===== src/rtl/moore_seq_pkg.sv =====
`default_nettype none
// ============================================================================
// Module      : moore_seq_pkg
// Description : Shared constants and next-state function for the
//               parametrised Moore sequence detector.
// Revision    : 1.0 - initial release
// ============================================================================
package moore_seq_pkg;

    // Widest pattern the next-state function is written to handle
    localparam int MAX_PAT_W = 16;
    // Idle state: no prefix bits matched
    localparam int S0 = 0;

    // Bits needed to encode states S0..S_PAT_W
    function automatic int state_w(input int pat_w);
        return $clog2(pat_w + 1);
    endfunction

    // KMP-style transition. The string seen so far is prefix_k followed by b.
    // Return the longest j <= pat_w whose prefix_j equals the last j bits of
    // that string. pat is right-aligned; bit pat_w-1 is the first pattern bit.
    function automatic logic [4:0] prefix_next(input logic [15:0] pat,
                                               input int          pat_w,
                                               input int          k,
                                               input logic        b);
        int   best;
        int   idx;
        logic ok;
        logic sbit;
        best = 0;
        for (int j = 1; j <= MAX_PAT_W; j++) begin
            if (j <= pat_w && j <= k + 1) begin
                ok = 1'b1;
                for (int m = 0; m < MAX_PAT_W; m++) begin
                    if (m < j) begin
                        idx = k + 1 - j + m;
                        if (idx == k) sbit = b;
                        else          sbit = pat[4'(pat_w - 1 - idx)];
                        if (sbit != pat[4'(pat_w - 1 - m)]) ok = 1'b0;
                    end
                end
                if (ok) best = j;
            end
        end
        return 5'(best);
    endfunction

endpackage
`default_nettype wire


===== src/rtl/moore_seq_next.sv =====
`default_nettype none
// ============================================================================
// Module      : moore_seq_next
// Description : Combinational next-state table for every state S0..S_PAT_W
//               and both input values, derived from the pattern register.
// Revision    : 1.0 - initial release
// ============================================================================
module moore_seq_next
    import moore_seq_pkg::*;
#(
    parameter int PAT_W = 4,
    parameter int SW    = 3
) (
    input  logic [PAT_W-1:0]         i_pat,
    output logic [PAT_W:0][SW-1:0]   o_nxt0,
    output logic [PAT_W:0][SW-1:0]   o_nxt1
);

    logic [15:0] w_pat_ext;

    assign w_pat_ext = 16'(i_pat);

    // One table row per current state; column chosen later by the input bit
    generate
        for (genvar k = 0; k <= PAT_W; k++) begin : g_state
            assign o_nxt0[k] = SW'(prefix_next(w_pat_ext, PAT_W, k, 1'b0));
            assign o_nxt1[k] = SW'(prefix_next(w_pat_ext, PAT_W, k, 1'b1));
        end
    endgenerate

endmodule
`default_nettype wire


===== src/rtl/moore_seq_detector_p.sv =====
`default_nettype none
// ============================================================================
// Module      : moore_seq_detector_p
// Description : Parametrised Moore serial sequence detector with runtime
//               loadable pattern, selectable overlap, bit history and a
//               saturating match counter.
// Revision    : 1.0 - initial release
// ============================================================================
module moore_seq_detector_p
    import moore_seq_pkg::*;
#(
    parameter int               PAT_W   = 4,
    parameter logic [PAT_W-1:0] PATTERN = 4'b1011,
    parameter int               OVERLAP = 1,
    parameter int               HIST_W  = 5,
    parameter int               CNT_W   = 8,
    localparam int              SW      = state_w(PAT_W)
) (
    input  logic              clk,
    input  logic              rst,
    input  logic              en,
    input  logic              inp,
    input  logic              pat_load,
    input  logic [PAT_W-1:0]  pat_in,
    output logic              outp,
    output logic [SW-1:0]     state,
    output logic [HIST_W-1:0] stack,
    output logic [CNT_W-1:0]  match_cnt,
    output logic              cnt_sat
);

    localparam logic [SW-1:0] C_S0    = SW'(S0);
    localparam logic [SW-1:0] C_SFULL = SW'(PAT_W);

    logic [PAT_W-1:0]       r_pat;
    logic [SW-1:0]          r_state;
    logic [SW-1:0]          w_state_nxt;
    logic [SW-1:0]          w_k;
    logic [SW-1:0]          w_nxt;
    logic [PAT_W:0][SW-1:0] w_nxt0;
    logic [PAT_W:0][SW-1:0] w_nxt1;
    logic [HIST_W-1:0]      r_stack;
    logic [CNT_W-1:0]       r_cnt;
    logic [CNT_W-1:0]       w_cnt_nxt;

    moore_seq_next #(
        .PAT_W (PAT_W),
        .SW    (SW)
    ) u_next (
        .i_pat  (r_pat),
        .o_nxt0 (w_nxt0),
        .o_nxt1 (w_nxt1)
    );

    // Table lookup; without overlap a completed match restarts from S0
    always_comb begin
        w_k = r_state;
        if (OVERLAP == 0 && r_state == C_SFULL) w_k = C_S0;
        w_nxt = inp ? w_nxt1[w_k] : w_nxt0[w_k];
    end

    // Next state and counter; a pattern load overrides the sampled bit
    always_comb begin
        w_state_nxt = r_state;
        w_cnt_nxt   = r_cnt;
        if (pat_load) begin
            w_state_nxt = C_S0;
            w_cnt_nxt   = '0;
        end else if (en) begin
            w_state_nxt = w_nxt;
            if (w_nxt == C_SFULL && !(&r_cnt)) w_cnt_nxt = r_cnt + 1'b1;
        end
    end

    // State and match counter registers
    always_ff @(posedge clk or negedge rst) begin
        if (!rst) begin
            r_state <= C_S0;
            r_cnt   <= '0;
        end else begin
            r_state <= w_state_nxt;
            r_cnt   <= w_cnt_nxt;
        end
    end

    // Pattern register, reloadable at run time
    always_ff @(posedge clk or negedge rst) begin
        if (!rst)          r_pat <= PATTERN;
        else if (pat_load) r_pat <= pat_in;
    end

    // Input history, newest bit in position 0; shifts even during a load
    always_ff @(posedge clk or negedge rst) begin
        if (!rst)    r_stack <= '0;
        else if (en) r_stack <= {r_stack[HIST_W-2:0], inp};
    end

    assign outp      = (r_state == C_SFULL);
    assign state     = r_state;
    assign stack     = r_stack;
    assign match_cnt = r_cnt;
    assign cnt_sat   = &r_cnt;

endmodule
`default_nettype wire


===== config.mk =====
export PLATFORM = asap7
export DESIGN_NAME = moore_seq_detector_p
export DESIGN_NICKNAME = d
export VERILOG_FILES = /design/src/rtl/moore_seq_pkg.sv /design/src/rtl/moore_seq_next.sv /design/src/rtl/moore_seq_detector_p.sv
export SDC_FILE = /design/constraint.sdc
export NUM_CORES = 1
export LEC_CHECK = 0
export BUFFER_PORTS_ARGS = -buffer_cell BUFx2_ASAP7_75t_R
export CORE_MARGIN = 1.2
export CORE_UTILIZATION = 43
export CORNER = TC
export CTS_CLUSTER_SIZE = 20
export DETAILED_ROUTE_END_ITERATION = 6
export GPL_TIMING_DRIVEN = 1
export PLACE_DENSITY = 0.77
export SLEW_MARGIN = 20
export SYNTH_ARGS = -nofsm -noshare
export SYNTH_HDL_FRONTEND = slang
export SYNTH_SLANG_ARGS = --single-unit

===== constraint.sdc =====
# times in ps, capacitances in fF
create_clock -name clk -period 310 [get_ports clk]
set_clock_uncertainty 15 [all_clocks]
set_input_delay 0 -clock clk [delete_from_list [all_inputs] [get_ports clk]]
set_output_delay 0 -clock clk [all_outputs]
set_load 5 [all_outputs]

# Word-level counts from Yosys, hierarchy flattened

Cells that the tools add are included.

Register bits: 20
Output and inout bits: 18
Word-level logic and storage cells: 71

Add/sub/neg operators: 1
$lt $le $gt $ge: 1
Equal/unequal tests: 8
Mux-type cells: 51
Reductions and logical operators: 6

Operator list:

| operator            | number |
|---|---|
| $mux 3              | 14 |
| $mux 8              | 3 |
| $mux 1              | 23 |
| $bmux 3 s3          | 2 |
| $mux 2              | 9 |
| $add 8x1->8 const B | 1 |
| $reduce_and 8->1    | 1 |
| $eq 3x3->1 const B  | 2 |
| $ne 1x1->1          | 6 |
| $lt 3x4->1 const B  | 1 |
| $reduce_bool 2->1   | 2 |
| $reduce_and 2->1    | 1 |
| $logic_and 1x1->1   | 1 |
| $logic_not 1->1     | 1 |

# Logic depth before layout (Yosys ltp)

Gate-level depths: netlist of the first run.

Depth after elaboration: 14
Gate-level depth with buffers: 7
Depth with buffers taken out: 6

# Hierarchy

From an unflattened synthesis of the first run, not the netlist that was laid out.

Cells, all modules: 219
Area total of the unflattened synthesis: 25.559 um2

By module, submodules not included:

| module               | times used | cells each | area an instance (um2) |
|---|---|---|---|
| moore_seq_detector_p | 1          | 174        | 21.535 |
| moore_seq_next       | 1          | 45         | 4.024 |

# Least setup slack after synthesis of the first run

No wires, ideal clock.

Path kind: register -> register
Start: register r_state[2] (netlist: state[2])
End: register r_cnt[3] (netlist: match_cnt[3])
Arrival: 290.9 ps
Required time: 276.3 ps
Setup slack: -14.7 ps
Stages on the path, launching flop included: 8
Clock period less this slack: 324.7 ps
Cell sequence: DFFASRHQNx1 INVx2 AND3x1 BUFx3 AO221x2 AND3x4 AND5x1 AO21x2

Longest elaborated chain between the ends: 7
Elaborated cells between the ends (all ways): 9
Classes of those cells: eq/ne (1); mux (5); reduce/logical (3)

RTL lines:

| item                                   | RTL line                   | RTL |
|---|---|---|
| start: declaration                     | moore_seq_detector_p.sv:36 | `logic [SW-1:0] r_state;` |
| start signal: assignment               | moore_seq_detector_p.sv:81 | `r_state <= w_state_nxt;` |
| $bmux 3 s3                             | moore_seq_detector_p.sv:59 | `w_nxt = inp ? w_nxt1[w_k] : w_nxt0[w_k];` |
| $mux 3 (implied by the code)           | moore_seq_detector_p.sv:59 |  |
| $mux 3 (*)                             | moore_seq_detector_p.sv:59 |  |
| $eq 3x3->1 (*)                         | moore_seq_detector_p.sv:71 | `if (w_nxt == C_SFULL && !(&r_cnt)) w_cnt_nxt = r_cnt + 1'b1;` |
| $logic_and 1x1->1 (*)                  | moore_seq_detector_p.sv:71 |  |
| $reduce_bool 2->1 (no source line) (*) | --                         |  |
| $reduce_and 2->1 (no source line) (*)  | --                         |  |
| end signal: assignment                 | moore_seq_detector_p.sv:82 | `r_cnt <= w_cnt_nxt;` |
| end: declaration                       | moore_seq_detector_p.sv:43 | `logic [CNT_W-1:0] r_cnt;` |

Mark *: on every way between the ends. The rest lies on a longest branch, timed or not. The select of a mux whose other input is x is not followed.
A chain may end at the register's enable or synchronous reset.

# Worst setup path after layout of the first run

Start: register r_state[0] (netlist: state[0])
End: register r_cnt[3] (netlist: match_cnt[3])

The elaborated chain is that of the path after synthesis.

==> results of run 1 <==
==> kinds of logic after synthesis <==
group / after synthesis
xor gates and xnor gates: 1
buffers and inverters: 35
AOI/OAI and AO/OA: 41
and+or+nand+nor: 59
DFF: 20
other: 1
==> flip-flops by register name, indices dropped and copies added, names as in the netlist <==
| register | flops |
|---|---|
| match_cnt | 8 |
| r_pat | 4 |
| stack | 5 |
| state | 3 |
==> timing repair <==
action                                 CTS  global route
gates resized for setup                  0             0
endpoints found under the hold margin   35             0
hold buffers                            23             0
==> area by class of cell <==
type / count / area (sq um)
Fill cell: 243 / 17.4
Clock buffer: 4 / 0.394
Sequential cell: 20 / 7.58
Multi-Input combinational cell: 101 / 10.7
Inverter: 25 / 1.14
Timing Repair Buffer: 61 / 4.62
Tap cell: 48 / 1.40
Tie cell: 20 / 0.875
==> through the flow <==
step	hold WS, ps	setup TNS [ps]
2_1_floorplan	-41.7	-28.7
3_3_place_gp	1.62	0
3_5_place_dp	1.43	0
4_1_cts	0.944	0
5_1_grt	2.00	0
6_report	2.23	0
==> layer usage <==
layer | wire, microns | vias up | GRT usage [%] | part of all wire (%)
M3 | 205 | 85 | 12.2 | 51
M7 | 0 | - | 0 | 0
M6 | 0 | 0 | 0 | 0
M5 | 13 | 0 | 1.22 | 3.2
M1 | - | 673 | - | -
M2 | 154 | 921 | 13.1 | 38
M4 | 30 | 19 | 1.78 | 7.5
==> placed cells by master (no fill, tap or decap), drive strengths merged <==
cell and count:
AND2 12, AND3 6, AND4 6, AND5 2
AO21 14, AO221 5, AO31 1, AO32 4
BUF 65, DFFASRHQN 20, INV 25, NAND2 8
NAND3 3, NOR2 5, NOR3 1, OA21 10
OA211 4, OAI21 3, OR2 3, OR3 6
OR4 7, TIEHI 20, XNOR2 1
==> critical path: stages, from the launching register on <==
cell	delay (ps)
DFFASRHQNx1	81
NAND2x1	17
OR4x1	48
NAND3x2	27
AND3x4	35
AND5x1	42
AO21x2	18
==> worst paths after layout <==
check	slack [ps]	startpoint	to	cells after the start
hold reg to reg	53	stack[1]	stack[2]	2
max in group asynchronous	219	rst	r_pat[1]	5
min in group asynchronous	4	rst	stack[0]	5
setup / recovery	11	state[0]	match_cnt[3]	6
setup reg to reg	11	state[0]	match_cnt[3]	6
hold / removal	2	inp	state[0]	4
==> power groups by stage <==
stage	registers [uW]	logic, uW	clock network, uW
2_1_floorplan	63.6	48.4	0
3_3_place_gp	64.1	59.3	0
3_5_place_dp	64.2	59.2	0
4_1_cts	62.3	64.2	44.7
5_1_grt	62.7	67.7	46.5
6_report	62.3	64.4	43.7
==> impl_metrics.csv, run 1 <==
group,metric,value,unit
global_route,grt_max_degree,21,
setup_path,critPathKind,"flop to flop",
cts,cts_tree,"built",
cts,clk_pin_slew,34,ps
timing,timing_hold_violations_final,0,
synth,yosys.area_share.simple,29.4,%
synth,synth_seq_area_share,37.2,%
route,drc,0,
flow_run,max_cap_violations,0,
floorplan,rows,24,
floorplan,core_area,44.1,sq um
synth,synth-xor-area-share,0.787,%
route,wl,402,microns
synth,ys.flop_type,"DFFASRHQNx1",
synth,async_flop_share,100,%
status,status,"finished clean",
layout,final_nets,241,
synth,synth_compound_area_share,22.3,%
global_route,grt_pass1_vias,1506,
route,viasPerCell,6.09,
floorplan,start_util,46.2,%
layout,drive_above_1_share,46.3,%
global_route,grt.total_usage,5.88,%
route,drt-initial-drc-count,84,
synth,synth_cells,157,
place,post_dp_cell_area,24.6,sq um
cts,clockBufferDepth,2,
synth,yosysMostFrequentCell,"INVx1",
timing,clock.fmax,3340,MHz
synth,synth_cell_types,32,
power_and_ir_drop,total_power,170,uW
route,firstDrtPassIters,3,
timing,setup_viol,0,
setup_path,crit_path_max_fanout,5,
floorplan,ios,27,
power_and_ir_drop,peakVddDrop,0.00182,V
cts,cts_setup_buffers,0,
cts,clk_latency,47,ps
layout,design_area,26.7,sq um
power_and_ir_drop,p_sw_share,36.5,%
floorplan,fp.dieH,9.28,microns
min_path,hold_class,"input port to flop",
synth,synth_area,20.4,sq um
timing,tightest_slew,99.7,ps
power_and_ir_drop,p_clk_share,25.7,%
synth,yosysTopAreaCell,"DFFASRHQNx1",
layout,fin_cells,279,
synth,synth_top_area_share,37.2,%
route,ant_nets,0,
power_and_ir_drop,pwr-share-seq,36.5,%
power_and_ir_drop,p_switching,62.2,uW
setup_path,start_kind,"flop",
route,wl_per_cell,1.44,microns
global_route,grt_overflow,0,
power_and_ir_drop,p_comb_share,37.8,%
place,portBuffers,26,
setup_path,endpoint_kind,"flop",
route,num_vias,1698,
synth,ys_ff_latch,20,
synth,synth_fa_ha_area_share,0,%
place,placed_cells,252,
setup_path,required,327,ps
power_and_ir_drop,power.density,6390,nW/um^2
cts,h-tree-depth,1,
power_and_ir_drop,p_int,108,uW
synth,yosys-top-cells-area,"DFFASRHQNx1 (37%), AND2x2 (5.2%), AO21x1 (5.2%)",
layout,finish.utilization,60.5,%
cts,cts_root_buf,"BUFx2",
setup_path,cp_data_arrival_time,316,ps
timing,slew_headroom,68.9,%
global_route,grt_pass1_wl,677,microns
timing,setup_slack,10.5,ps
layout,area.growth.synth_to_final,31.1,%
synth,ys_warn_count,1,
power_and_ir_drop,leakagePower,0.0201,uW
cts,cts.sinks,20,
timing,slew_violations,0,
synth,synth_comb_area_leader,"simple AND/OR/NAND/NOR gates",
timing,rsz0062_at_grt,"no",
floorplan,die-area,86.2,sq um
cts,numCtsBuffers,3,
place,place_congestion,0.500,
floorplan,die_w,9.28,microns
synth,yosys-top-cells-count,"INVx1 (22), DFFASRHQNx1 (20), AND2x2 (12), AO21x1 (12), OA21x2 (10)",
timing,period_share,96.6,%
synth,syn_area_per_cell,0.130,sq um
timing,min_period,299,ps
place,dp_hpwl,305,microns
layout,antennaDiodeCount,0,
place,pre_cts_ws,18.6,ps
No activity file was read; power rests on OpenSTA's default activity.
==> inputs of run 2 (changes only) <==
ABC_AREA = 1   (was unset)
HOLD_SLACK_MARGIN = 2.0   (was unset)
PLACE_DENSITY = 0.75   (was 0.77)
==> run 2 against run 1 <==
  * Die area increased by 20%
  * Maximum frequency rose by 1.4%
  * Flip-flop and latch count stayed put
  * Design area up 21%
  * Highest routed layer unchanged
  * First-iteration DRC count down 61%
  * Hold slack gained 3.0 ps
  * Sequential power decreased by 4.2%
  * Utilization down 4.9 points
  * Critical path depth increased by 3
  * Largest cell class unchanged
  * Via count is 12% higher
  * Total power down 1.7%
==> impl_metrics.csv, run 2 <==
group,metric,value,unit
timing,slew_headroom,70.5,%
route,drc,0,
synth,async_flop_share,100,%
status,status,"finished clean",
setup_path,endpoint_kind,"flop",
layout,final_common_cell,"BUFx2",
synth,yosys-top-cells-area,"DFFASRHQNx1 (29%), NOR2x1 (7.4%), OAI21x1 (7.2%)",
layout,fillers,333,
setup_path,crit_path_max_fanout,7,
power_and_ir_drop,pwr-share-seq,35.6,%
route,wl_per_cell,1.39,microns
timing,rsz0062_at_grt,"no",
floorplan,start_util,44.7,%
place,post_dp_cell_area,29.8,sq um
setup_path,critPathKind,"flop to flop",
synth,synth-xor-area-share,1.86,%
global_route,grt_pass1_wl,797,microns
layout,final_nets,289,
timing,setup_viol,0,
power_and_ir_drop,p_switching,71.5,uW
synth,synth_compound_area_share,21.6,%
place,portBuffers,26,
synth,synth_top_area_share,29.3,%
cts,cts_tree,"built",
synth,synth_seq_area_share,29.3,%
synth,ys_ff_latch,20,
power_and_ir_drop,peakVddDrop,0.00142,V
synth,synth_cell_types,29,
route,firstDrtPassIters,3,
route,num_vias,1905,
power_and_ir_drop,leakagePower,0.0250,uW
power_and_ir_drop,p_int,96.0,uW
synth,synth_comb_area_leader,"simple AND/OR/NAND/NOR gates",
place,dp_hpwl,354,microns
floorplan,die-area,103,sq um
floorplan,ios,27,
timing,min_period,295,ps
timing,tightest_slew,94.5,ps
floorplan,fp.dieH,10.2,microns
timing,slew_violations,0,
route,wl,466,microns
layout,final_cell_mix,"BUFx2 (57), INVx1 (25), NOR2x1 (22)",
synth,synth_area,25.9,sq um
route,viasPerCell,5.69,
synth,yosysTopAreaCell,"DFFASRHQNx1",
synth,ys_warn_count,1,
min_path,hold_class,"input port to async pin",
setup_path,slowest_delay,91,ps
layout,design_area,32.3,sq um
global_route,grt.total_usage,6.02,%
floorplan,rows,28,
layout,multi_input_area,15.3,sq um
cts,clk_latency,48,ps
global_route,grt_overflow,0,
layout,largest_reg_flops,8,
route,ant_nets,0,
power_and_ir_drop,p_comb_share,42.3,%
cts,cts.sinks,20,
place,place_congestion,0.520,
cts,post_cts_resized,0,
setup_path,cpMostUsedCell,"NOR2x2",
synth,yosysMostFrequentCell,"INVx1",
layout,finish.utilization,55.6,%
synth,yosys-top-cells-count,"INVx1 (25), NOR2x1 (22), NAND2x1 (21)",
route,routed-wl-m4,37,microns
layout,regArea,7.58,sq um
setup_path,cp_data_arrival_time,312,ps
floorplan,core_area,58.0,sq um
route,drt-initial-drc-count,33,
synth,yosys.area_share.simple,35.5,%
cts,cts_root_buf,"BUFx2",
setup_path,critPathSlowestCell,"DFFASRHQNx1",
cts,h-tree-depth,1,
timing,timing_hold_violations_final,0,
synth,syn_area_per_cell,0.130,sq um
global_route,grt_pass1_vias,1796,
layout,drive_above_1_share,40.5,%
global_route,grt_max_degree,21,
cts,numCtsBuffers,3,
power_and_ir_drop,power.density,5190,nW/um^2
synth,synth_cells,200,
setup_path,required,327,ps
route,wl_m3,227,microns
floorplan,die_w,10.2,microns
timing,fin_setup_tns,0,ps
cts,clk_pin_slew,36,ps
setup_path,crit_chain,"BUFx3, NAND2x2, NOR2x2, NAND2x1, AOI21x1, NOR2x2, NOR2x2, OAI21x1, NAND2x2",
setup_path,start_kind,"flop",
flow_run,max_cap_violations,0,
timing,period_share,95.2,%
power_and_ir_drop,p_clk_share,22.1,%
synth,ys.flop_type,"DFFASRHQNx1",
timing,clock.fmax,3390,MHz
cts,clockBufferDepth,2,
route,wl_m2,183,microns
layout,area.growth.synth_to_final,24.5,%
power_and_ir_drop,p_sw_share,42.7,%
layout,antennaDiodeCount,0,
synth,synth_fa_ha_area_share,0,%
## run 2: changes by cell type in the layout (fill, tap and decap cells not counted), sizes merged, moves of 5 or more
cell and change:
AND2 -5, NOR2 +28, INV +6, OA21 -5, NAND2 +23, AOI21 +8, AND4 -6, OAI21 +13
OR4 -7
## run 2: layout make-up
| type | instances | area share (%) |
|---|---|---|
| multi-input cells | 139 | 47.3 |
| clock inverters | 1 | 0.226 |
| tie cells | 20 | 2.71 |
| flip-flops and latches | 20 | 23.5 |
| inverters | 30 | 4.70 |
| well taps | 56 | 5.06 |
| repair buffers | 66 | 15.8 |
| clock buffers | 3 | 0.678 |
## run 2: cell families after synthesis
logic type,after synthesis
simple gates,84
compound gates,52
buf+inv,40
flops,20
xor+xnor,3
other cells,1
## run 2: power by group through the flow
stage	combinational, uW	sequential [uW]	clock (uW)
floorplan	56.7	60.5	0
global placement	63.8	61.4	0
detailed placement	64.1	61.5	0
finish	70.8	59.7	37.0
CTS	70.9	59.7	38.3
global route	74.7	60.0	40.9
## run 2: final timing paths
path / from / endpoint / slack (ps) / depth (start not counted)
min in group clk: en / stack[0] / 7 / 5
worst min-delay path: rst / r_pat[2] / 5 / 5
worst max register to register: state[1] / match_cnt[2] / 15 / 9
worst max-delay path: state[1] / match_cnt[2] / 15 / 9
max in group asynchronous: rst / r_pat[3] / 224 / 5
worst min register to register: match_cnt[6] / match_cnt[6] / 52 / 1
## run 2: layer usage
metal | part of all wire, % | GRT usage, % | up-vias
M1 | - | - | 766
M2 | 39 | 13.4 | 1052
M3 | 49 | 12.0 | 70
M4 | 7.9 | 2.04 | 17
M5 | 3.9 | 1.79 | 0
M6 | 0 | 0 | 0
M7 | 0 | 0 | -
## run 2: metrics by stage
stage	setup slack [ps]	instances	total power, uW	hold slack (ps)
floorplan	23.8	219	117	-41.7
global placement	16.4	302	125	2.41
detailed placement	14.5	302	126	2.52
CTS	10.5	334	169	4.19
global route	3.83	335	176	5.16
finish	14.8	335	167	5.25
## run 2: what timing repair did
action                                  4_1_cts  5_1_grt
setup buffers                                 0        1
endpoints found under the setup margin        0        1
hold buffers                                 28        0
hold endpoints to repair                     40        0
## run 2: worst max-delay path, delay by kind of cell (launching register included)
family	cells	cell delay, ps
AND/OR/NAND/NOR	6	96
flip-flops	1	91
AO/OA/AOI/OAI	2	41
buffers and inverters	1	33
